This design was run with a modified .lib file in place of the original IHP SG13G2 PDK's. Gate delays, capacitances and power were changed (see the excerpt below), so these are not the results of the original IHP SG13G2. The PDK's .lef, .gds and wire RC files are unchanged.

[config.mk]
export PLATFORM = ihp-sg13g2
export DESIGN_NAME = multi_cycle_ctrl_flat
export DESIGN_NICKNAME = d
export VERILOG_FILES = /design/src/rtl/ctrl_pkg.sv /design/src/rtl/multi_cycle_ctrl_if.sv /design/src/rtl/alu_dec.sv /design/src/rtl/multi_cycle_ctrl.sv /design/src/flat_wrapper.sv
export SDC_FILE = /design/constraint.sdc
export NUM_CORES = 1
export LEC_CHECK = 0
export BUFFER_PORTS_ARGS = -buffer_cell sg13g2_buf_4
export CAP_MARGIN = 20
export CORE_MARGIN = 24
export CORE_UTILIZATION = 48
export CTS_BUF_LIST = sg13g2_buf_2
export DETAILED_ROUTE_END_ITERATION = 8
export GPL_TIMING_DRIVEN = 0
export LIB_FILES = /design/modified/sg13g2_stdcell_typ_1p20V_25C.lib
export PLACE_DENSITY = 0.76
export SYNTH_ARGS = -nofsm -noshare
export SYNTH_HDL_FRONTEND = slang
export SYNTH_SLANG_ARGS = --single-unit
[constraint.sdc]
create_clock -name clk -period 1.57 [get_ports clk]
set_input_delay 0.2355 -clock clk [delete_from_list [all_inputs] [get_ports clk]]
set_output_delay 0.2355 -clock clk [all_outputs]
set_load 0.05 [all_outputs]
[src/rtl/ctrl_pkg.sv]
// Shared encodings for multi_cycle_ctrl: FSM states, MIPS opcodes and functs,
// ALU_Control codes, fault codes and opcode classification.
package ctrl_pkg;

    typedef enum logic [2:0] {
        ST_IDLE   = 3'd0,
        ST_FETCH  = 3'd1,
        ST_DECODE = 3'd2,
        ST_EXEC   = 3'd3,
        ST_MEM    = 3'd4,
        ST_WB     = 3'd5,
        ST_HALT   = 3'd7
    } state_t;

    typedef enum logic [1:0] {
        FAULT_NONE    = 2'b00,
        FAULT_ILLEGAL = 2'b01,
        FAULT_TIMEOUT = 2'b10
    } fault_t;

    typedef enum logic [2:0] {
        CLS_R,
        CLS_J,
        CLS_BEQ,
        CLS_ADDI,
        CLS_SLTI,
        CLS_LW,
        CLS_SW,
        CLS_ILLEGAL
    } op_class_t;

    localparam logic [5:0] OP_RTYPE = 6'h00;
    localparam logic [5:0] OP_J     = 6'h02;
    localparam logic [5:0] OP_BEQ   = 6'h04;
    localparam logic [5:0] OP_ADDI  = 6'h08;
    localparam logic [5:0] OP_SLTI  = 6'h0A;
    localparam logic [5:0] OP_LW    = 6'h23;
    localparam logic [5:0] OP_SW    = 6'h2B;

    localparam logic [5:0] FN_ADD = 6'h20;
    localparam logic [5:0] FN_SUB = 6'h22;
    localparam logic [5:0] FN_AND = 6'h24;
    localparam logic [5:0] FN_OR  = 6'h25;
    localparam logic [5:0] FN_NOR = 6'h27;
    localparam logic [5:0] FN_SLT = 6'h2A;

    localparam logic [2:0] ALU_AND = 3'b000;
    localparam logic [2:0] ALU_OR  = 3'b001;
    localparam logic [2:0] ALU_ADD = 3'b010;
    localparam logic [2:0] ALU_NOR = 3'b100;
    localparam logic [2:0] ALU_SUB = 3'b110;
    localparam logic [2:0] ALU_SLT = 3'b111;

    function automatic op_class_t classify(input logic [5:0] opcode);
        case (opcode)
            OP_RTYPE: return CLS_R;
            OP_J:     return CLS_J;
            OP_BEQ:   return CLS_BEQ;
            OP_ADDI:  return CLS_ADDI;
            OP_SLTI:  return CLS_SLTI;
            OP_LW:    return CLS_LW;
            OP_SW:    return CLS_SW;
            default:  return CLS_ILLEGAL;
        endcase
    endfunction

endpackage

[src/rtl/multi_cycle_ctrl_if.sv]
// Instruction/data memory handshake between the controller (master) and memory (slave).
interface multi_cycle_ctrl_if;
    logic [31:0] inst;
    logic        mem_ack;
    logic        mem_req;
    logic        mem_we;

    modport master (
        output mem_req,
        output mem_we,
        input  inst,
        input  mem_ack
    );

    modport slave (
        input  mem_req,
        input  mem_we,
        output inst,
        output mem_ack
    );
endinterface

[src/rtl/alu_dec.sv]
// Combinational ALU decoder: opcode class plus funct to ALU_Control, with a
// legal flag that rejects unknown opcodes and unknown R-type functs.
module alu_dec
    import ctrl_pkg::*;
(
    input  op_class_t   op_class,
    input  logic [5:0]  funct,
    output logic [2:0]  alu_ctrl,
    output logic        legal
);

    always_comb begin
        // NOTE: defaults first so every path assigns every output and no latch is inferred.
        alu_ctrl = ALU_AND;
        legal    = 1'b1;
        case (op_class)
            CLS_R: begin
                case (funct)
                    FN_ADD:  alu_ctrl = ALU_ADD;
                    FN_SUB:  alu_ctrl = ALU_SUB;
                    FN_AND:  alu_ctrl = ALU_AND;
                    FN_OR:   alu_ctrl = ALU_OR;
                    FN_NOR:  alu_ctrl = ALU_NOR;
                    FN_SLT:  alu_ctrl = ALU_SLT;
                    default: legal    = 1'b0;
                endcase
            end
            CLS_ADDI, CLS_LW, CLS_SW: alu_ctrl = ALU_ADD;
            CLS_SLTI:                 alu_ctrl = ALU_SLT;
            CLS_BEQ:                  alu_ctrl = ALU_SUB;
            CLS_J:                    alu_ctrl = ALU_AND;
            default:                  legal    = 1'b0;
        endcase
    end

endmodule

[src/rtl/multi_cycle_ctrl.sv]
// Multi-cycle MIPS-subset control unit: FETCH/DECODE/EXEC/MEM/WB sequencer with
// memory timeout and illegal-opcode faults. Optional CTRL_PERF_CNT_EN adds instret/cycles.
module multi_cycle_ctrl
    import ctrl_pkg::*;
#(
    parameter int unsigned TIMEOUT_CYC = 15
) (
    input  logic               clk,
    input  logic               rst,
    multi_cycle_ctrl_if.master mem,
    input  logic               zero,
    output logic               ir_we,
    output logic               pc_we,
    output logic               Jump,
    output logic               RegWrite,
    output logic               RegDst,
    output logic               MentoReg,
    output logic               ALUSrc_B,
    output logic               Branch,
    output logic [2:0]         ALU_Control,
    output logic [25:0]        inst_field,
    output logic [2:0]         state,
    output logic [1:0]         fault
`ifdef CTRL_PERF_CNT_EN
    ,
    output logic [31:0]        instret,
    output logic [31:0]        cycles
`endif
);

    // wait_cnt counts request cycles already spent without ack; the last allowed one is WAIT_LAST.
    localparam logic [7:0] WAIT_LAST = 8'(TIMEOUT_CYC - 1);

    state_t     state_q, state_d;
    fault_t     fault_q, fault_d;
    logic [5:0] opcode_q, funct_q;
    logic [7:0] wait_cnt;
    op_class_t  op_class;
    logic [2:0] alu_code;
    logic       op_legal;
    logic       timeout;

    assign op_class = classify(opcode_q);
    assign timeout  = (wait_cnt == WAIT_LAST) && !mem.mem_ack;
    assign state    = state_q;
    assign fault    = fault_q;

    alu_dec u_alu_dec (
        .op_class (op_class),
        .funct    (funct_q),
        .alu_ctrl (alu_code),
        .legal    (op_legal)
    );

    always_ff @(posedge clk or negedge rst) begin
        if (!rst) begin
            // NOTE: the decode registers are reset too; inst_field is visible and must read 0 out of reset.
            state_q    <= ST_IDLE;
            fault_q    <= FAULT_NONE;
            wait_cnt   <= '0;
            opcode_q   <= '0;
            funct_q    <= '0;
            inst_field <= '0;
        end else begin
            // NOTE: non-blocking assignments so every register samples pre-edge values.
            state_q <= state_d;
            fault_q <= fault_d;
            if (state_d != state_q)
                wait_cnt <= '0;
            else if (state_q == ST_FETCH || state_q == ST_MEM)
                wait_cnt <= wait_cnt + 8'd1;
            if (ir_we) begin
                opcode_q   <= mem.inst[31:26];
                funct_q    <= mem.inst[5:0];
                inst_field <= mem.inst[25:0];
            end
        end
    end

    always_comb begin
        state_d     = state_q;
        fault_d     = fault_q;
        mem.mem_req = 1'b0;
        mem.mem_we  = 1'b0;
        ir_we       = 1'b0;
        pc_we       = 1'b0;
        Jump        = 1'b0;
        RegWrite    = 1'b0;
        RegDst      = 1'b0;
        MentoReg    = 1'b0;
        ALUSrc_B    = 1'b0;
        Branch      = 1'b0;
        ALU_Control = ALU_AND;
        case (state_q)
            ST_IDLE: state_d = ST_FETCH;
            ST_FETCH: begin
                mem.mem_req = 1'b1;
                if (mem.mem_ack) begin
                    ir_we   = 1'b1;
                    pc_we   = 1'b1;
                    state_d = ST_DECODE;
                end else if (timeout) begin
                    fault_d = FAULT_TIMEOUT;
                    state_d = ST_HALT;
                end
            end
            ST_DECODE: begin
                if (op_legal) begin
                    state_d = ST_EXEC;
                end else begin
                    fault_d = FAULT_ILLEGAL;
                    state_d = ST_HALT;
                end
            end
            ST_EXEC: begin
                ALU_Control = alu_code;
                case (op_class)
                    CLS_R:              state_d = ST_WB;
                    CLS_ADDI, CLS_SLTI: begin
                        ALUSrc_B = 1'b1;
                        state_d  = ST_WB;
                    end
                    CLS_LW, CLS_SW: begin
                        ALUSrc_B = 1'b1;
                        state_d  = ST_MEM;
                    end
                    CLS_BEQ: begin
                        Branch  = 1'b1;
                        pc_we   = zero;
                        state_d = ST_FETCH;
                    end
                    CLS_J: begin
                        Jump    = 1'b1;
                        pc_we   = 1'b1;
                        state_d = ST_FETCH;
                    end
                    default: begin
                        fault_d = FAULT_ILLEGAL;
                        state_d = ST_HALT;
                    end
                endcase
            end
            ST_MEM: begin
                // Address path stays selected for the whole access.
                ALU_Control = alu_code;
                ALUSrc_B    = 1'b1;
                mem.mem_req = 1'b1;
                mem.mem_we  = (op_class == CLS_SW);
                if (mem.mem_ack) begin
                    state_d = (op_class == CLS_SW) ? ST_FETCH : ST_WB;
                end else if (timeout) begin
                    fault_d = FAULT_TIMEOUT;
                    state_d = ST_HALT;
                end
            end
            ST_WB: begin
                // ALU operands are held so the unregistered ALU result is still valid at write-back.
                ALU_Control = alu_code;
                ALUSrc_B    = (op_class != CLS_R);
                RegWrite    = 1'b1;
                RegDst      = (op_class == CLS_R);
                MentoReg    = (op_class == CLS_LW);
                state_d     = ST_FETCH;
            end
            ST_HALT: state_d = ST_HALT;
            default: state_d = ST_IDLE;
        endcase
    end

`ifdef CTRL_PERF_CNT_EN
    always_ff @(posedge clk or negedge rst) begin
        if (!rst) begin
            instret <= '0;
            cycles  <= '0;
        end else begin
            if (state_d == ST_FETCH &&
                (state_q == ST_EXEC || state_q == ST_MEM || state_q == ST_WB))
                instret <= instret + 32'd1;
            if (state_q != ST_IDLE && state_q != ST_HALT)
                cycles <= cycles + 32'd1;
        end
    end
`endif

endmodule

[src/flat_wrapper.sv]
// flat-port wrapper written by rule: the top's interface ports become plain ports
module multi_cycle_ctrl_flat import ctrl_pkg::*;
#(
    parameter int unsigned TIMEOUT_CYC = 15
)
  (clk, rst, zero, ir_we, pc_we, Jump, RegWrite, RegDst, MentoReg, ALUSrc_B, Branch, ALU_Control, inst_field, state, fault, mem_mem_req, mem_mem_we, mem_inst, mem_mem_ack);
  multi_cycle_ctrl_if mem_i ();
  input  logic clk;
  input  logic rst;
  input  logic zero;
  output logic ir_we;
  output logic pc_we;
  output logic Jump;
  output logic RegWrite;
  output logic RegDst;
  output logic MentoReg;
  output logic ALUSrc_B;
  output logic Branch;
  output logic [2:0] ALU_Control;
  output logic [25:0] inst_field;
  output logic [2:0] state;
  output logic [1:0] fault;
  output wire logic [$bits(mem_i.mem_req)-1:0] mem_mem_req;
  output wire logic [$bits(mem_i.mem_we)-1:0] mem_mem_we;
  input wire logic [$bits(mem_i.inst)-1:0] mem_inst;
  input wire logic [$bits(mem_i.mem_ack)-1:0] mem_mem_ack;
  assign mem_mem_req = mem_i.mem_req;
  assign mem_mem_we = mem_i.mem_we;
  assign mem_i.inst = mem_inst;
  assign mem_i.mem_ack = mem_mem_ack;
  multi_cycle_ctrl #(.TIMEOUT_CYC(TIMEOUT_CYC)) u_core (.clk(clk), .rst(rst), .mem(mem_i), .zero(zero), .ir_we(ir_we), .pc_we(pc_we), .Jump(Jump), .RegWrite(RegWrite), .RegDst(RegDst), .MentoReg(MentoReg), .ALUSrc_B(ALUSrc_B), .Branch(Branch), .ALU_Control(ALU_Control), .inst_field(inst_field), .state(state), .fault(fault));
endmodule
[ihp-sg13g2_excerpts/config.mk]
# Some lines of ihp-sg13g2/config.mk
# The design's config.mk overrides what is set with ?=.
export DONT_USE_CELLS += \
sg13g2_lgcp_1 \
sg13g2_sighold \
sg13g2_slgcp_1 \
sg13g2_dfrbp_2
export MIN_ROUTING_LAYER    ?= Metal2
export MAX_ROUTING_LAYER    ?= Metal5
[ihp-sg13g2_excerpts/tech.lef]
# Some lines of ihp-sg13g2/lef/sg13g2_tech.lef
LAYER Metal1
  TYPE ROUTING ;
  DIRECTION HORIZONTAL ;
  PITCH 0.42 ;
  WIDTH 0.16 ;
END Metal1
LAYER Metal2
  TYPE ROUTING ;
  DIRECTION VERTICAL ;
  PITCH 0.48 ;
  WIDTH 0.20 ;
END Metal2
LAYER Metal3
  TYPE ROUTING ;
  DIRECTION HORIZONTAL ;
  PITCH 0.42 ;
  WIDTH 0.20 ;
END Metal3
LAYER Metal4
  TYPE ROUTING ;
  DIRECTION VERTICAL ;
  PITCH 0.48 ;
  WIDTH 0.20 ;
END Metal4
LAYER Metal5
  TYPE ROUTING ;
  DIRECTION HORIZONTAL ;
  PITCH 0.42 ;
  WIDTH 0.20 ;
END Metal5
# Some lines of ihp-sg13g2/lef/sg13g2_stdcell.lef
SITE CoreSite
  CLASS CORE ;
  SIZE 0.48 BY 3.78 ;
END CoreSite
[ihp-sg13g2_excerpts/setRC.tcl]
# Some lines of ihp-sg13g2/setRC.tcl
# Resistance in kohm and capacitance in pF, per um of wire. Final timing uses extracted values instead.
set_layer_rc -layer Metal2 -resistance 2.53519E-03 -capacitance 1.69121E-04
set_layer_rc -layer Metal3 -resistance 1.54329E-03 -capacitance 1.82832E-04
set_layer_rc -layer Metal4 -resistance 6.31424E-04 -capacitance 1.66454E-04
set_layer_rc -layer Metal5 -resistance 6.84051E-04 -capacitance 8.57431E-05
set_wire_rc -signal -resistance 2.07259E-03 -capacitance 1.73072E-04
set_wire_rc -clock -resistance 2.48603E-03 -capacitance 1.44812E-04
[ihp-sg13g2_excerpts/modified/cells.lib]
/* modified .lib (not the original values) */
/* An excerpt, not the whole library; the values are the modified ones that the flow read. It holds,
   for a selection of cell families, the type with the most instances after synthesis of the first
   run. Some cells of the worst setup path after layout of the first run are included. Some of that
   path's arcs have their delay table, with only the index points near the path's slews and loads.
   The other tables are samples, cut to their first index points. Other cells, attributes and tables
   are omitted. */
/* /design/modified/sg13g2_stdcell_typ_1p20V_25C.lib (modified) */
library (sg13g2_stdcell_typ_1p20V_25C) {
  delay_model : table_lookup;
  capacitive_load_unit (1,pf);
  leakage_power_unit : "1pW";
  time_unit : "1ns";
  voltage_unit : "1V";
  nom_voltage : 1.2;
  power_lut_template (POWER_7x7ds1) {
    variable_1 : input_transition_time;
    variable_2 : total_output_net_capacitance;
  }
  lu_table_template (TIMING_DELAY_7x7ds1) {
    variable_1 : input_net_transition;
    variable_2 : total_output_net_capacitance;
  }
  power_lut_template (passive_POWER_7x1ds1) {
    variable_1 : input_transition_time;
  }
  cell (sg13g2_a21oi_1) {
    area : 9.072;
    cell_leakage_power : 178.584;
    pin (Y) {
      direction : "output";
      function : "!((A1*A2)+B1)";
      max_capacitance : 0.3;
      timing () {
        related_pin : "A1";
        timing_sense : negative_unate;
        timing_type : combinational;
        cell_rise (TIMING_DELAY_7x7ds1) {
          index_1 ("0.0186, 0.0966, 0.174");
          index_2 ("0.001, 0.0234");
          values ( \
            "0.0469102, 0.178703", \
            "0.0726478, 0.211162", \
            "0.0867366, 0.238452" \
          );
        }
      }
    }
    pin (A1) {
      direction : "input";
      capacitance : 0.00253169;
      rise_capacitance : 0.00250817;
      fall_capacitance : 0.00255521;
    }
    pin (A2) {
      direction : "input";
      capacitance : 0.00256157;
      rise_capacitance : 0.00260049;
      fall_capacitance : 0.00252265;
    }
    pin (B1) {
      direction : "input";
      capacitance : 0.00241776;
      rise_capacitance : 0.00247699;
      fall_capacitance : 0.00235854;
    }
  }
  cell (sg13g2_and2_1) {
    area : 9.072;
    cell_leakage_power : 191.278;
    pin (X) {
      direction : "output";
      function : "(A*B)";
      max_capacitance : 0.3;
      timing () {
        related_pin : "A";
        timing_sense : positive_unate;
        timing_type : combinational;
        cell_rise (TIMING_DELAY_7x7ds1) {
          index_1 ("0.0186, 0.0966, 0.174");
          index_2 ("0.001, 0.0234, 0.039");
          values ( \
            "0.0662975, 0.135082, 0.178785", \
            "0.0984872, 0.168245, 0.211872", \
            "0.119611, 0.190195, 0.234048" \
          );
        }
      }
    }
    pin (A) {
      direction : "input";
      capacitance : 0.00188149;
      rise_capacitance : 0.00188283;
      fall_capacitance : 0.00188015;
    }
    pin (B) {
      direction : "input";
      capacitance : 0.00187673;
      rise_capacitance : 0.00191623;
      fall_capacitance : 0.00183723;
    }
  }
  cell (sg13g2_buf_2) {
    area : 9.072;
    pin (X) {
      direction : "output";
      function : "A";
      max_capacitance : 0.6;
      timing () {
        related_pin : "A";
        timing_sense : positive_unate;
        timing_type : combinational;
        cell_fall (TIMING_DELAY_7x7ds1) {
          index_1 ("0.0966, 0.174, 0.3294");
          index_2 ("0.001, 0.0468, 0.078");
          values ( \
            "0.129447, 0.212998, 0.259845", \
            "0.161172, 0.247256, 0.294306", \
            "0.205929, 0.298342, 0.345315" \
          );
        }
      }
    }
    pin (A) {
      direction : "input";
      capacitance : 0.00243591;
      rise_capacitance : 0.00247659;
      fall_capacitance : 0.00239523;
    }
  }
  cell (sg13g2_buf_4) {
    area : 14.5152;
    cell_leakage_power : 522.899;
    pin (X) {
      direction : "output";
      function : "A";
      max_capacitance : 1.2;
    }
    pin (A) {
      direction : "input";
      capacitance : 0.003443;
      rise_capacitance : 0.00358906;
      fall_capacitance : 0.00329695;
    }
  }
  cell (sg13g2_dfrbpq_1) {
    area : 48.9888;
    cell_leakage_power : 566.673;
    pin (Q) {
      direction : "output";
      function : "IQ";
      max_capacitance : 0.3;
    }
    pin (CLK) {
      direction : "input";
      capacitance : 0.00304665;
      rise_capacitance : 0.00326629;
      fall_capacitance : 0.0027904;
      internal_power () {
        rise_power (passive_POWER_7x1ds1) {
          index_1 ("0.0186, 0.0966, 0.174");
          values ( \
            "0.0167911, 0.016204, 0.0162441" \
          );
        }
      }
    }
    pin (D) {
      direction : "input";
      capacitance : 0.00156158;
      rise_capacitance : 0.00155048;
      fall_capacitance : 0.00157269;
    }
    pin (RESET_B) {
      direction : "input";
      capacitance : 0.00559533;
      rise_capacitance : 0.00560625;
      fall_capacitance : 0.00558622;
    }
    ff (IQ,IQN) {
      clear : "RESET_B'";
      clocked_on : "CLK";
      next_state : "D";
    }
  }
  cell (sg13g2_dfrbpq_2) {
    area : 50.8032;
    pin (Q) {
      direction : "output";
      function : "IQ";
      max_capacitance : 0.6;
      timing () {
        related_pin : "CLK";
        timing_sense : non_unate;
        timing_type : rising_edge;
        cell_fall (TIMING_DELAY_7x7ds1) {
          index_1 ("0.0966, 0.174");
          index_2 ("0.001, 0.0468, 0.078");
          values ( \
            "0.204373, 0.266674, 0.301771", \
            "0.229688, 0.291984, 0.327085" \
          );
        }
      }
    }
    pin (CLK) {
      direction : "input";
      capacitance : 0.00305697;
      rise_capacitance : 0.00327698;
      fall_capacitance : 0.00280028;
    }
    pin (D) {
      direction : "input";
      capacitance : 0.00156561;
      rise_capacitance : 0.00155466;
      fall_capacitance : 0.00157656;
    }
    pin (RESET_B) {
      direction : "input";
      capacitance : 0.00564379;
      rise_capacitance : 0.00565519;
      fall_capacitance : 0.0056343;
    }
    ff (IQ,IQN) {
      clear : "RESET_B'";
      clocked_on : "CLK";
      next_state : "D";
    }
  }
  cell (sg13g2_inv_1) {
    area : 5.4432;
    cell_leakage_power : 83.7943;
    pin (Y) {
      direction : "output";
      function : "!(A)";
      max_capacitance : 0.3;
      timing () {
        related_pin : "A";
        timing_sense : negative_unate;
        timing_type : combinational;
        cell_rise (TIMING_DELAY_7x7ds1) {
          index_1 ("0.0186, 0.0966");
          index_2 ("0.001, 0.0234");
          values ( \
            "0.0178913, 0.0738603", \
            "0.0346551, 0.11082" \
          );
        }
      }
    }
    pin (A) {
      direction : "input";
      capacitance : 0.00206456;
      rise_capacitance : 0.00210182;
      fall_capacitance : 0.00202731;
    }
  }
  cell (sg13g2_mux2_1) {
    area : 18.144;
    cell_leakage_power : 320.241;
    pin (X) {
      direction : "output";
      function : "(!S*A0)+(S*A1)";
      max_capacitance : 0.3;
      timing () {
        related_pin : "A0";
        timing_sense : positive_unate;
        timing_type : combinational;
        cell_rise (TIMING_DELAY_7x7ds1) {
          index_1 ("0.0186, 0.0966, 0.174");
          index_2 ("0.001, 0.0234, 0.039");
          values ( \
            "0.100314, 0.189982, 0.246345", \
            "0.145406, 0.235497, 0.291982", \
            "0.176091, 0.267316, 0.323983" \
          );
        }
      }
      internal_power () {
        related_pin : "S";
        rise_power (POWER_7x7ds1) {
          index_1 ("0.0186, 0.0966, 0.174");
          index_2 ("0.001, 0.0234, 0.039");
          values ( \
            "0.00934907, 0.00974109, 0.00976942", \
            "0.00925499, 0.00962713, 0.00968728", \
            "0.00922286, 0.00952207, 0.00958552" \
          );
        }
      }
    }
    pin (A0) {
      direction : "input";
      capacitance : 0.00258591;
      rise_capacitance : 0.0026254;
      fall_capacitance : 0.00254641;
    }
    pin (A1) {
      direction : "input";
      capacitance : 0.00268269;
      rise_capacitance : 0.00272202;
      fall_capacitance : 0.00264336;
    }
    pin (S) {
      direction : "input";
      capacitance : 0.00469679;
      rise_capacitance : 0.00473983;
      fall_capacitance : 0.00465375;
    }
  }
  cell (sg13g2_nand3_1) {
    area : 9.072;
    cell_leakage_power : 154.317;
    pin (Y) {
      direction : "output";
      function : "!(A*B*C)";
      max_capacitance : 0.3;
      timing () {
        related_pin : "A";
        timing_sense : negative_unate;
        timing_type : combinational;
        cell_rise (TIMING_DELAY_7x7ds1) {
          index_1 ("0.0186, 0.0966, 0.174");
          index_2 ("0.001, 0.0234, 0.039");
          values ( \
            "0.0276681, 0.0965382, 0.143236", \
            "0.0532377, 0.142957, 0.191157", \
            "0.0659259, 0.179845, 0.233599" \
          );
        }
      }
    }
    pin (A) {
      direction : "input";
      capacitance : 0.00239021;
      rise_capacitance : 0.00242006;
      fall_capacitance : 0.00236035;
    }
    pin (B) {
      direction : "input";
      capacitance : 0.00249788;
      rise_capacitance : 0.00258538;
      fall_capacitance : 0.00241038;
    }
    pin (C) {
      direction : "input";
      capacitance : 0.00247271;
      rise_capacitance : 0.00257321;
      fall_capacitance : 0.00237221;
    }
  }
  cell (sg13g2_nor2_1) {
    area : 7.2576;
    cell_leakage_power : 140.141;
    pin (Y) {
      direction : "output";
      function : "!(A+B)";
      max_capacitance : 0.3;
      internal_power () {
        related_pin : "B";
        rise_power (POWER_7x7ds1) {
          index_1 ("0.0186, 0.0966, 0.174");
          index_2 ("0.001, 0.0234");
          values ( \
            "0.0019538, 0.00231924", \
            "0.00188083, 0.00209769", \
            "0.00201561, 0.00207834" \
          );
        }
      }
    }
    pin (A) {
      direction : "input";
      capacitance : 0.00231092;
      rise_capacitance : 0.00228926;
      fall_capacitance : 0.00233258;
    }
    pin (B) {
      direction : "input";
      capacitance : 0.00221849;
      rise_capacitance : 0.00227451;
      fall_capacitance : 0.00216246;
    }
  }
  cell (sg13g2_nor4_2) {
    area : 21.7728;
    pin (Y) {
      direction : "output";
      function : "!(A+B+C+D)";
      max_capacitance : 0.6;
      timing () {
        related_pin : "C";
        timing_sense : negative_unate;
        timing_type : combinational;
        cell_rise (TIMING_DELAY_7x7ds1) {
          index_1 ("0.0186, 0.0966, 0.174");
          index_2 ("0.001, 0.0468, 0.078");
          values ( \
            "0.110702, 0.443472, 0.666647", \
            "0.13935, 0.475081, 0.698931", \
            "0.158607, 0.50447, 0.728609" \
          );
        }
      }
    }
    pin (A) {
      direction : "input";
      capacitance : 0.00437675;
      rise_capacitance : 0.00432619;
      fall_capacitance : 0.0044273;
    }
    pin (B) {
      direction : "input";
      capacitance : 0.00434504;
      rise_capacitance : 0.00433186;
      fall_capacitance : 0.00435822;
    }
    pin (C) {
      direction : "input";
      capacitance : 0.00431077;
      rise_capacitance : 0.00433211;
      fall_capacitance : 0.00428942;
    }
    pin (D) {
      direction : "input";
      capacitance : 0.00420582;
      rise_capacitance : 0.0043462;
      fall_capacitance : 0.00406544;
    }
  }
  cell (sg13g2_o21ai_1) {
    area : 9.072;
    cell_leakage_power : 225.419;
    pin (Y) {
      direction : "output";
      function : "!((A1+A2)*B1)";
      max_capacitance : 0.3;
      timing () {
        related_pin : "A1";
        timing_sense : negative_unate;
        timing_type : combinational;
        cell_fall (TIMING_DELAY_7x7ds1) {
          index_1 ("0.0966, 0.174");
          index_2 ("0.001, 0.0234, 0.039");
          values ( \
            "0.0614982, 0.148306, 0.203057", \
            "0.0755042, 0.17329, 0.230205" \
          );
        }
      }
    }
    pin (A1) {
      direction : "input";
      capacitance : 0.00252866;
      rise_capacitance : 0.00259813;
      fall_capacitance : 0.00245919;
    }
    pin (A2) {
      direction : "input";
      capacitance : 0.00250545;
      rise_capacitance : 0.00264566;
      fall_capacitance : 0.00236525;
    }
    pin (B1) {
      direction : "input";
      capacitance : 0.00240722;
      rise_capacitance : 0.00247472;
      fall_capacitance : 0.00233973;
    }
  }
  cell (sg13g2_or2_1) {
    area : 9.072;
    cell_leakage_power : 218.3;
    pin (X) {
      direction : "output";
      function : "(A+B)";
      max_capacitance : 0.3;
    }
    pin (A) {
      direction : "input";
      capacitance : 0.00249344;
      rise_capacitance : 0.00248389;
      fall_capacitance : 0.00250297;
    }
    pin (B) {
      direction : "input";
      capacitance : 0.00232009;
      rise_capacitance : 0.00237245;
      fall_capacitance : 0.00226772;
    }
  }
  cell (sg13g2_or4_1) {
    area : 14.5152;
    pin (X) {
      direction : "output";
      function : "(A+B+C+D)";
      max_capacitance : 0.3;
      timing () {
        related_pin : "D";
        timing_sense : positive_unate;
        timing_type : combinational;
        cell_fall (TIMING_DELAY_7x7ds1) {
          index_1 ("0.0186, 0.0966");
          index_2 ("0.001, 0.0234");
          values ( \
            "0.160417, 0.25928", \
            "0.189897, 0.289163" \
          );
        }
      }
    }
    pin (A) {
      direction : "input";
      capacitance : 0.00261373;
      rise_capacitance : 0.00262703;
      fall_capacitance : 0.00260043;
    }
    pin (B) {
      direction : "input";
      capacitance : 0.00252212;
      rise_capacitance : 0.00255757;
      fall_capacitance : 0.00248668;
    }
    pin (C) {
      direction : "input";
      capacitance : 0.00248903;
      rise_capacitance : 0.00254052;
      fall_capacitance : 0.00243755;
    }
    pin (D) {
      direction : "input";
      capacitance : 0.00240611;
      rise_capacitance : 0.00251144;
      fall_capacitance : 0.00230079;
    }
  }
  cell (sg13g2_xor2_1) {
    area : 14.5152;
    cell_leakage_power : 330.822;
    pin (X) {
      direction : "output";
      function : "(A^B)";
      max_capacitance : 0.3;
      timing () {
        related_pin : "A";
        timing_sense : non_unate;
        timing_type : combinational;
        cell_rise (TIMING_DELAY_7x7ds1) {
          index_1 ("0.0186, 0.0966, 0.174");
          index_2 ("0.001, 0.0234, 0.039");
          values ( \
            "0.0687097, 0.22308, 0.328809", \
            "0.102187, 0.261807, 0.36788", \
            "0.122674, 0.294407, 0.401367" \
          );
        }
      }
    }
    pin (A) {
      direction : "input";
      capacitance : 0.0042515;
      rise_capacitance : 0.0043021;
      fall_capacitance : 0.00420089;
    }
    pin (B) {
      direction : "input";
      capacitance : 0.00380035;
      rise_capacitance : 0.00386041;
      fall_capacitance : 0.00374029;
    }
  }
}
# results with the modified .lib
Word-level counts from Yosys, hierarchy flattened
Cells that the tools add are included.

storage, ports and cells
  ROM bits = 0
  memory bits (writable) = 0
  word-level logic and storage cells = 93
  memories = 0
  latch bits = 0
  bits in registers = 51
  output and inout port bits = 44

cells by class
  $lt $le $gt $ge = 0
  multiply operators = 0
  equal/unequal tests = 30
  divide/modulo/power cells = 0
  multiplexer cells = 35
  reduce and logical (&&, ||, !) cells = 21
  bitwise gates (word level) = 0
  add/sub/neg operators = 1
  shift-type cells = 0

operators by type and width
  cell                                                                   number
  6-bit equality test, second input constant                             8
  3-bit one-hot mux with 7 select lines                                  1
  3-bit equality test, second input constant                             6
  3-bit two-way mux                                                      6
  3-bit one-hot mux with 6 select lines                                  1
  8-bit two-way mux                                                      2
  3-bit one-hot mux with 5 select lines                                  1
  1-bit two-way mux                                                      13
  3-bit by 2-bit equality test with 1-bit output, second input constant  4
  6-bit by 4-bit equality test with 1-bit output, second input constant  2
  3-bit one-hot mux with 4 select lines                                  1
  6-bit OR reduction                                                     2
  3-bit one-hot mux with 3 select lines                                  1
  3-bit OR reduction                                                     3
  8-bit by 1-bit adder with 8-bit output, second input constant          1
  8-bit by 4-bit equality test with 1-bit output, second input constant  1
  2-bit two-way mux                                                      4
  2-bit OR reduction                                                     4
  7-bit OR reduction                                                     1
  3-bit by 1-bit equality test with 1-bit output, second input constant  2
  6-bit by 2-bit equality test with 1-bit output, second input constant  1
  6-bit by 3-bit equality test with 1-bit output, second input constant  1
  3-bit zero test                                                        2
  6-bit zero test                                                        1
  other kinds (13)                                                       18

Logic depth before layout (Yosys ltp)
Gate-level depths: netlist of the first run.

  word-level depth = 9
  gate-level depth with buffers = 8
  depth with buffers taken out = 6

Modules after synthesis
Synthesis of the first run repeated with hierarchy kept, for this count alone.

unflattened totals
  cells, all modules = 227
  area total of the unflattened synthesis = 4290.8 um^2

by module, submodules not included
  module            instances  cells each  area each (um^2)
  multi_cycle_ctrl  1          202         4029.6
  alu_dec           1          25          261.2

Worst setup path before layout of the first run
Ideal clock, no wire load.

  kind = register to output
  start = register u_core.state_q[2] (netlist: u_core.state[2])
  end = output port RegDst
  data required time = 1.334 ns
  stages on the path, launching flop included = 5
  path slack = -0.333 ns
  arrival time = 1.668 ns
  cell sequence = dfrbpq_1 buf_1 nor2b_1 nand2_1 nor4_1

between the ends
  cells in the longest elaborated chain, start to end = 2

ends and longest elaborated chain
  element                 line                    RTL
  start, declared         multi_cycle_ctrl.sv:34  state_t state_q, state_d;
  start signal, assigned  multi_cycle_ctrl.sv:66  state_q <= state_d;
  3-bit equality test     multi_cycle_ctrl.sv:94  case (state_q)
  1-bit two-way mux       multi_cycle_ctrl.sv:94
  end, declared           flat_wrapper.sv:15      output logic RegDst;

Every way passes these cells.

Worst setup path in the final report of the first run
  start = register u_core.opcode_q[1]
  end = output port ALUSrc_B

between the ends
  cells in the longest elaborated chain, start to end = 6

ends and longest elaborated chain
  element                                                                                       line                     RTL
  start, declared                                                                               multi_cycle_ctrl.sv:36   logic [5:0] opcode_q, funct_q;
  start signal, assigned                                                                        multi_cycle_ctrl.sv:73   opcode_q <= mem.inst[31:26];
  6-bit equality test, or another cell as far along                                             ctrl_pkg.sv:55           case (opcode)
  3-bit one-hot mux with 7 select lines (*)                                                     ctrl_pkg.sv:55
  3-bit by 2-bit equality test with 1-bit output / 3-bit equality test (equally long branches)  multi_cycle_ctrl.sv:117  case (op_class)
  4-bit OR reduction (no source line)                                                           n/a
  1-bit two-way mux                                                                             multi_cycle_ctrl.sv:117
  1-bit one-hot mux with 3 select lines (*)                                                     multi_cycle_ctrl.sv:94
  end, declared                                                                                 flat_wrapper.sv:17       output logic ALUSrc_B;

Mark *: on every way between the ends. The rest lies on a longest branch, timed or not.

Cells and area after synthesis of the first run, for the excerpt's cell types
cells by type
  cell              number  total area (um^2)
  dfrbpq_1          45      2204.5
  mux2_1            28      508.0
  nor2_1            26      188.7
  o21ai_1           16      145.2
  a21oi_1           11      99.8
  nand3_1           10      90.7
  inv_1             10      54.4
  buf_4             4       58.1
  xor2_1            4       58.1
  buf_2             4       36.3
  and2_1            3       27.2
  or2_1             3       27.2
  nor4_2            1       21.8
  or4_1             1       14.5
  other types (18)  64      671.3
  total             230     4205.7

Slew, load and delay along the final worst setup path of the first run
Loads are pin plus wire capacitance. Wire resistance can move a delay away from a plain table lookup.

launch
  kind = register to output
  clock arrival at the launching flip-flop = 0.3711 ns

arcs
  cell      pins      transitions   wire delay to the input (ns)  input slew (ns)  output load (pF)  cell delay (ns)
  dfrbpq_2  CLK to Q  rise to fall  0.0000                        0.1140           0.0145            0.2283
  buf_8     A to X    fall to fall  0.0002                        0.0352           0.0097            0.0984
  or4_1     D to X    fall to fall  0.0000                        0.0264           0.0182            0.2392
  buf_2     A to X    fall to fall  0.0003                        0.1063           0.0152            0.1593
  nor4_2    C to Y    fall to rise  0.0001                        0.0498           0.0076            0.1707
  o21ai_1   A1 to Y   rise to fall  0.0001                        0.1535           0.0144            0.1286
  buf_8     A to X    fall to fall  0.0003                        0.0942           0.0532            0.1562

at the end point
  arrival time = 1.5537 ns
  data required time = 1.3345 ns
  path slack = -0.2192 ns

# results with the modified .lib
==> impl_metrics.csv, run 1 <==
group,metric,value,unit
critical_path,r2r_slack,0.06,ns
clocking,cts_tree,"done",
place,placed_cells,326,
critical_path,critical_path_peak_fanout,3,
grt,grt_pass1_wl,16210,um
timing,fin_crit_sh,1.140,
clocking,cts_sinks,45,
grt,grt_overflow,0,
route,postRouteWirelength,10800,um
grt,grt_use_metal4,0,
place,hpwlAfterDp,7729,um
place,routabilityCongestion,0.5453,
floorplanning,start_util,0.4953,
timing,setup_viol,10,
outcome,outcome,"finished with violations",
grt,grt.total_usage,0.07465,
layout,final_util,0.7575,
clocking,clock_path_buffers,2,
logic_synthesis,synth.most_common_cell,"dfrbpq_1",
timing,drv_fanout,0,
route,drc,0,
critical_path,cp.required,1.33,ns
logic_synthesis,synth_seq_cells,45,
layout,diodes,0,
critical_path,cp.arrival,1.55,ns
place,io_buffers,79,
logic_synthesis,synth_cell_types,32,
clocking,path_clk_slew,0.11,ns
floorplanning,taps,0,
grt,grtUsagemetal3,0.1157,
floorplanning,core_area,8491,sq um
clocking,h-tree-depth,3,
logic_synthesis,synth_flop_cell,"dfrbpq_1",
timing,hold_viol,0,
timing,fin_ws,-0.2192,ns
run,max_cap_violations,0,
floorplanning,die_y,141.6,um
logic_synthesis,synthTopCellsByArea,"dfrbpq_1 52%, mux2_1 12%, nor2_1 4.5%",
clocking,clock_latency,0.37,ns
logic_synthesis,synth_top_area_frac,0.5242,
route,via_per_inst,5.918,
route,antenna_left,0,
power,p_leak,313.5,nW
timing,rsz0062_at_grt,"yes",
hold_path,hp-class,"primary input to flip-flop",
logic_synthesis,avgSynthCellArea,18.29,sq um
logic_synthesis,ys_warn_count,1,
timing,fin_crit,1.789,ns
timing,timing.slew.headroom,0.8637,
grt,antenna_found_initial,0,
timing,fmax,558.9,MHz
timing,maxSlewViolCount,0,
timing,timing.setup.tns,-1.210,ns
grt,grt_pass1_vias,2280,
grt,grt_max_degree,9,
floorplanning,row_count,24,
route,wire_per_inst,28.57,um
critical_path,cp-end-kind,"primary output",
layout,num-fill-cells,349,
layout,finalNetCount,413,
route,firstDrtPassIters,4,
layout,syn_to_final_growth,52.93,%
power,max-vdd-ir-drop,9069,uV
grt,busiest_layer,"Metal2",
outcome,violations,"negative setup slack",
layout,final_cells,378,
critical_path,cp-start-kind,"flip-flop",
power,power_density,1085,nW/um^2
floorplanning,die_w,141.6,um
clocking,cts_buffers,9,
critical_path,crit_type,"flip-flop to primary output",
timing,clock_skew,0.02502,ns
logic_synthesis,syn-num-nets,266,
clocking,root_buffer,"buf_2",
layout,drive_gt1_frac,0.3915,
route,drt-initial-drc-count,147,
grt,grt_util_metal2,0.1915,
route,vias,2237,
logic_synthesis,synth_largest_area_cell,"dfrbpq_1",
timing,worst_pin_slew,0.3417,ns
logic_synthesis,syn_area,4206,sq um
logic_synthesis,synthTopCellsByCount,"45 x dfrbpq_1, 28 x mux2_1, 26 x nor2_1",
logic_synthesis,ys_seq_area_frac,0.5242,
floorplanning,die_area,20050,sq um
logic_synthesis,postSynthCellCount,230,
timing,fin_hold_ws,0.04621,ns
floorplanning,io-pin-count,80,
==> logic make-up after synthesis <==
family                    Yosys count  synth area share
muxes                              29            0.1255
AOI/OAI and AO/OA                  36           0.08626
buffers and inverters              21           0.04055
and+or+nand+nor                    92            0.1993
DFF                                45            0.5242
xor gates and xnor gates            7           0.02416
==> power breakdown <==
group	internal (mW)	switching [mW]
sequential	3.31	0.223
combinational	1.42	1.63
clock	0.127	0.259
==> layout by cell type (no fill, tap or decap), types with 9 or more instances in the layout <==
cell and instances:
mux2_1 28, nor2_1 22, o21ai_1 16, buf_1 44, buf_8 21, nand3_1 10
dfrbpq_2 9, dfrbpq_1 36, buf_4 69, buf_2 19
==> state kept, by name, indices dropped and copies added, names as in the netlist <==
name / count
u_core.inst_field: 21
u_core.wait_cnt: 8
u_core.opcode_q: 6
u_core.funct_q: 5
u_core.state: 3
u_core.fault: 2
==> worst max-delay path, stage by stage (launching register included) <==
cell and delay [ns]:
dfrbpq_2 0.23, buf_8 0.10, or4_1 0.24, buf_2 0.16
nor4_2 0.17, o21ai_1 0.13, buf_8 0.16
==> stage by stage <==
step | setup WS, ns | cell area, sq um | power [mW]
5_1_grt | -0.3365 | 6432 | 7.266
6_report | -0.2192 | 6432 | 6.979
4_1_cts | -0.1942 | 6309 | 6.788
3_5_place_dp | -0.4263 | 5519 | 6.016
2_1_floorplan | -0.006899 | 4249 | 5.165
3_3_place_gp | 0.01637 | 5396 | 5.922
==> final timing paths <==
check | cells past startpoint | startpoint | to
worst min register to register | 2 | u_core.fault[1] | u_core.fault[1]
worst max register to register | 11 | u_core.opcode_q[4] | u_core.wait_cnt[1]
min in group asynchronous | 2 | rst | u_core.wait_cnt[6]
worst max-delay path | 6 | u_core.opcode_q[1] | ALUSrc_B
max in group asynchronous | 3 | rst | u_core.inst_field[12]
worst min-delay path | 3 | mem_inst[2] | u_core.funct_q[2]
==> metal layers <==
| metal | vias up | part of all wire | wire length, um |
|---|---|---|---|
| Metal3 | 63 | 0.44 | 4706 |
| Metal4 | 0 | 0.029 | 312 |
| Metal2 | 1034 | 0.54 | 5780 |
| Metal5 | - | 0 | 0 |
| Metal1 | 1140 | - | - |
==> what timing repair did <==
item	CTS	global route
pin swaps	15	16
endpoints found under the setup margin	33	25
setup buffers	39	12
hold endpoints to repair	0	2
resized for setup	66	22
hold buffers	0	2
==> final cells by class <==
| type | instances | area (sq um) | share of cell area |
|---|---|---|---|
| flip-flops and latches | 45 | 2221 | 0.3453 |
| repair buffers | 140 | 1974 | 0.3069 |
| multi-input cells | 164 | 1934 | 0.3007 |
| plain buffers | 7 | 119.8 | 0.01862 |
| clock buffers | 12 | 108.9 | 0.01693 |
| inverters | 10 | 74.39 | 0.01157 |
Note: power is estimated with default switching activity, not from simulation.
==> run 2: changes to the inputs <==
--- a/config.mk
+++ b/config.mk
@@ -8,12 +8,12 @@
 export BUFFER_PORTS_ARGS = -buffer_cell sg13g2_buf_4
 export CAP_MARGIN = 20
 export CORE_MARGIN = 24
-export CORE_UTILIZATION = 48
+export CORE_UTILIZATION = 53
 export CTS_BUF_LIST = sg13g2_buf_2
 export DETAILED_ROUTE_END_ITERATION = 8
 export GPL_TIMING_DRIVEN = 0
 export LIB_FILES = /design/modified/sg13g2_stdcell_typ_1p20V_25C.lib
-export PLACE_DENSITY = 0.76
+export PLACE_DENSITY = 0.83
 export SYNTH_ARGS = -nofsm -noshare
 export SYNTH_HDL_FRONTEND = slang
 export SYNTH_SLANG_ARGS = --single-unit
# results with the modified .lib
==> run 2 against run 1 <==
Compared with the run above:
- the run still ends with negative setup slack unresolved
- clock skew fell by 0.0034 ns
- wire length increased by 9.6%
- total power is 0.85% higher
- cell area is 0.20% higher
- sequential power about the same
- flip-flop and latch count stayed put
- critical path depth is the same
- first-iteration DRC count is 120% higher
- die area shrank 6.3%
- largest cell class unchanged
==> impl_metrics.csv, run 2 (synthesis gave the netlist of run 1 again) <==
group,metric,value,unit
floorplanning,row_count,22,
route,top_layer,"Metal5",
layout,regMostFlops,"u_core.inst_field",
clocking,cts_buffers,9,
hold_path,hp-class,"primary input to flip-flop",
place,placed_cells,326,
clocking,path_clk_slew,0.11,ns
timing,fin_crit_sh,1.166,
clocking,clock_latency,0.37,ns
timing,fin_ws,-0.2609,ns
grt,grt_pass1_wl,17280,um
layout,syn_to_final_growth,53.24,%
route,postRouteWirelength,11830,um
grt,antenna_found_initial,0,
critical_path,cp-start-kind,"flip-flop",
power,power_density,1092,nW/um^2
timing,fin_crit,1.831,ns
timing,clock_skew,0.02159,ns
floorplanning,die_area,18790,sq um
timing,fmax,546.2,MHz
critical_path,r2r_slack,0.01,ns
critical_path,crit_top_cell,"buf_8",
route,vias,2392,
layout,drive_gt1_frac,0.3890,
clocking,clock_path_buffers,2,
timing,timing.slew.headroom,0.8638,
critical_path,worstRegToRegCells,8,
floorplanning,die_y,137.1,um
critical_path,cp.required,1.33,ns
route,drc,0,
floorplanning,core_area,7385,sq um
critical_path,cp.arrival,1.60,ns
outcome,violations,"negative setup slack",
floorplanning,taps,0,
critical_path,cp_cell_sequence,"buf_8 -> or4_1 -> buf_2 -> nor4_2 -> o21ai_1 -> buf_8",
layout,final_common_cell,"buf_4",
critical_path,cp_slowest_cell,"or4_1",
timing,hold_viol,0,
critical_path,worstSetupStartpoint,"u_core.opcode_q[1]",
route,dr_wl_metal4,1094,um
route,drt-initial-drc-count,318,
power,max-vdd-ir-drop,8972,uV
outcome,outcome,"finished with violations",
floorplanning,io-pin-count,80,
route,firstDrtPassIters,5,
critical_path,cp-end-kind,"primary output",
layout,largestRegisters,"u_core.inst_field (21), u_core.wait_cnt (8), u_core.opcode_q (6)",
critical_path,crit_type,"flip-flop to primary output",
place,place_area,5519,sq um
place,hpwlAfterDp,7788,um
timing,setup_viol,10,
route,metal2_length,5841,um
layout,final_cells,383,
place,io_buffers,79,
timing,drv_fanout,0,
run,max_cap_violations,0,
clocking,root_buffer,"buf_2",
route,antenna_left,0,
critical_path,critical_path_peak_fanout,3,
timing,fin_hold_ws,0.09543,ns
layout,finalNetCount,418,
layout,final-seq-area,2221,sq um
grt,grt_pass1_vias,2324,
route,wl_metal3,4842,um
timing,worst_pin_slew,0.3416,ns
layout,diodes,0,
clocking,cts_tree,"done",
route,via_per_inst,6.245,
critical_path,rr_startpoint,"u_core.opcode_q[1]",
grt,grt.total_usage,0.08212,
critical_path,crit_end,"ALUSrc_B",
layout,largest_reg_flops,21,
route,wire_per_inst,30.90,um
layout,multi_input_area,1934,sq um
floorplanning,die_w,137.1,um
place,routabilityCongestion,0.5507,
timing,maxSlewViolCount,0,
layout,final_cell_mix,"71 x buf_4, 46 x buf_1, 36 x dfrbpq_1",
layout,num-fill-cells,219,
timing,rsz0062_at_grt,"yes",
layout,postLayoutCellArea,6445,sq um
critical_path,crit_path_max_incr_delay,0.25,ns
critical_path,regToRegEndpoint,"u_core.wait_cnt[0]",
grt,grt_overflow,0,
power,p_leak,202.0,nW
grt,grt_max_degree,9,
clocking,h-tree-depth,3,
floorplanning,start_util,0.5695,
clocking,cts_sinks,45,
==> run 2: changes by cell type in the layout (fill, tap and decap cells not counted), sizes merged <==
cell,previous run,this run
dlygate4sd3,2,3
buf,157,161
==> run 2: final cells by class <==
| type | count | area share |
|---|---|---|
| sequential | 45 | 0.3446 |
| timing repair buffer | 143 | 0.3052 |
| multi-input combinational | 164 | 0.3001 |
| buffer | 9 | 0.02449 |
| clock buffer | 12 | 0.01689 |
| inverter | 10 | 0.008727 |
==> run 2: through the flow <==
| stage | power [mW] | util | setup slack, ns | setup TNS (ns) |
|---|---|---|---|---|
| floorplan | 5.165 | - | -0.006899 | -0.006899 |
| global placement | 5.917 | 0.7307 | 0.04420 | 0 |
| global route | 7.334 | 0.8727 | -0.3570 | -3.118 |
| finish | 7.038 | 0.8727 | -0.2609 | -1.675 |
| detailed placement | 6.014 | 0.7474 | -0.3759 | -7.046 |
| CTS | 6.769 | 0.8477 | -0.1958 | -2.341 |
==> run 2: how the worst min path moves through the flow <==
| stage | from | end | slack, ns | cells past startpoint |
|---|---|---|---|---|
| 3_3_place_gp | u_core.fault[1] | u_core.fault[1] | 0.27 | 2 |
| 2_1_floorplan | u_core.wait_cnt[0] | u_core.wait_cnt[0] | 0.29 | 1 |
| 6_report | mem_inst[5] | u_core.inst_field[5] | 0.1 | 2 |
| 5_1_grt | mem_inst[5] | u_core.inst_field[5] | 0.04 | 2 |
| 4_1_cts | mem_inst[29] | u_core.opcode_q[3] | 0.009 | 3 |
| 3_5_place_dp | u_core.fault[1] | u_core.fault[1] | 0.28 | 2 |
==> run 2: routing by layer <==
metal | track usage | up-vias
Metal1 | - | 1145
Metal2 | 0.2092 | 1071
Metal3 | 0.1270 | 170
Metal4 | 0.001653 | 6
Metal5 | 0 | -
==> run 2: where the power goes <==
part	internal, mW	switching [mW]
Sequential	3.31	0.224
Clock	0.127	0.254
Combinational	1.43	1.69
Total	4.87	2.17
==> run 2: repair_timing <==
action,CTS,global route
pin swaps,13,17
hold endpoints to repair,0,3
setup endpoints to repair,33,35
hold buffers,0,3
setup buffers,36,22
resized for setup,55,22
==> run 2: worst max-delay path: cells and delay by family (launching register included) <==
| family | cells | cell delay, ns |
|---|---|---|
| DFF | 1 | 0.24 |
| buffers and inverters | 3 | 0.43 |
| AOI/OAI and AO/OA | 1 | 0.12 |
| and+or+nand+nor | 2 | 0.44 |
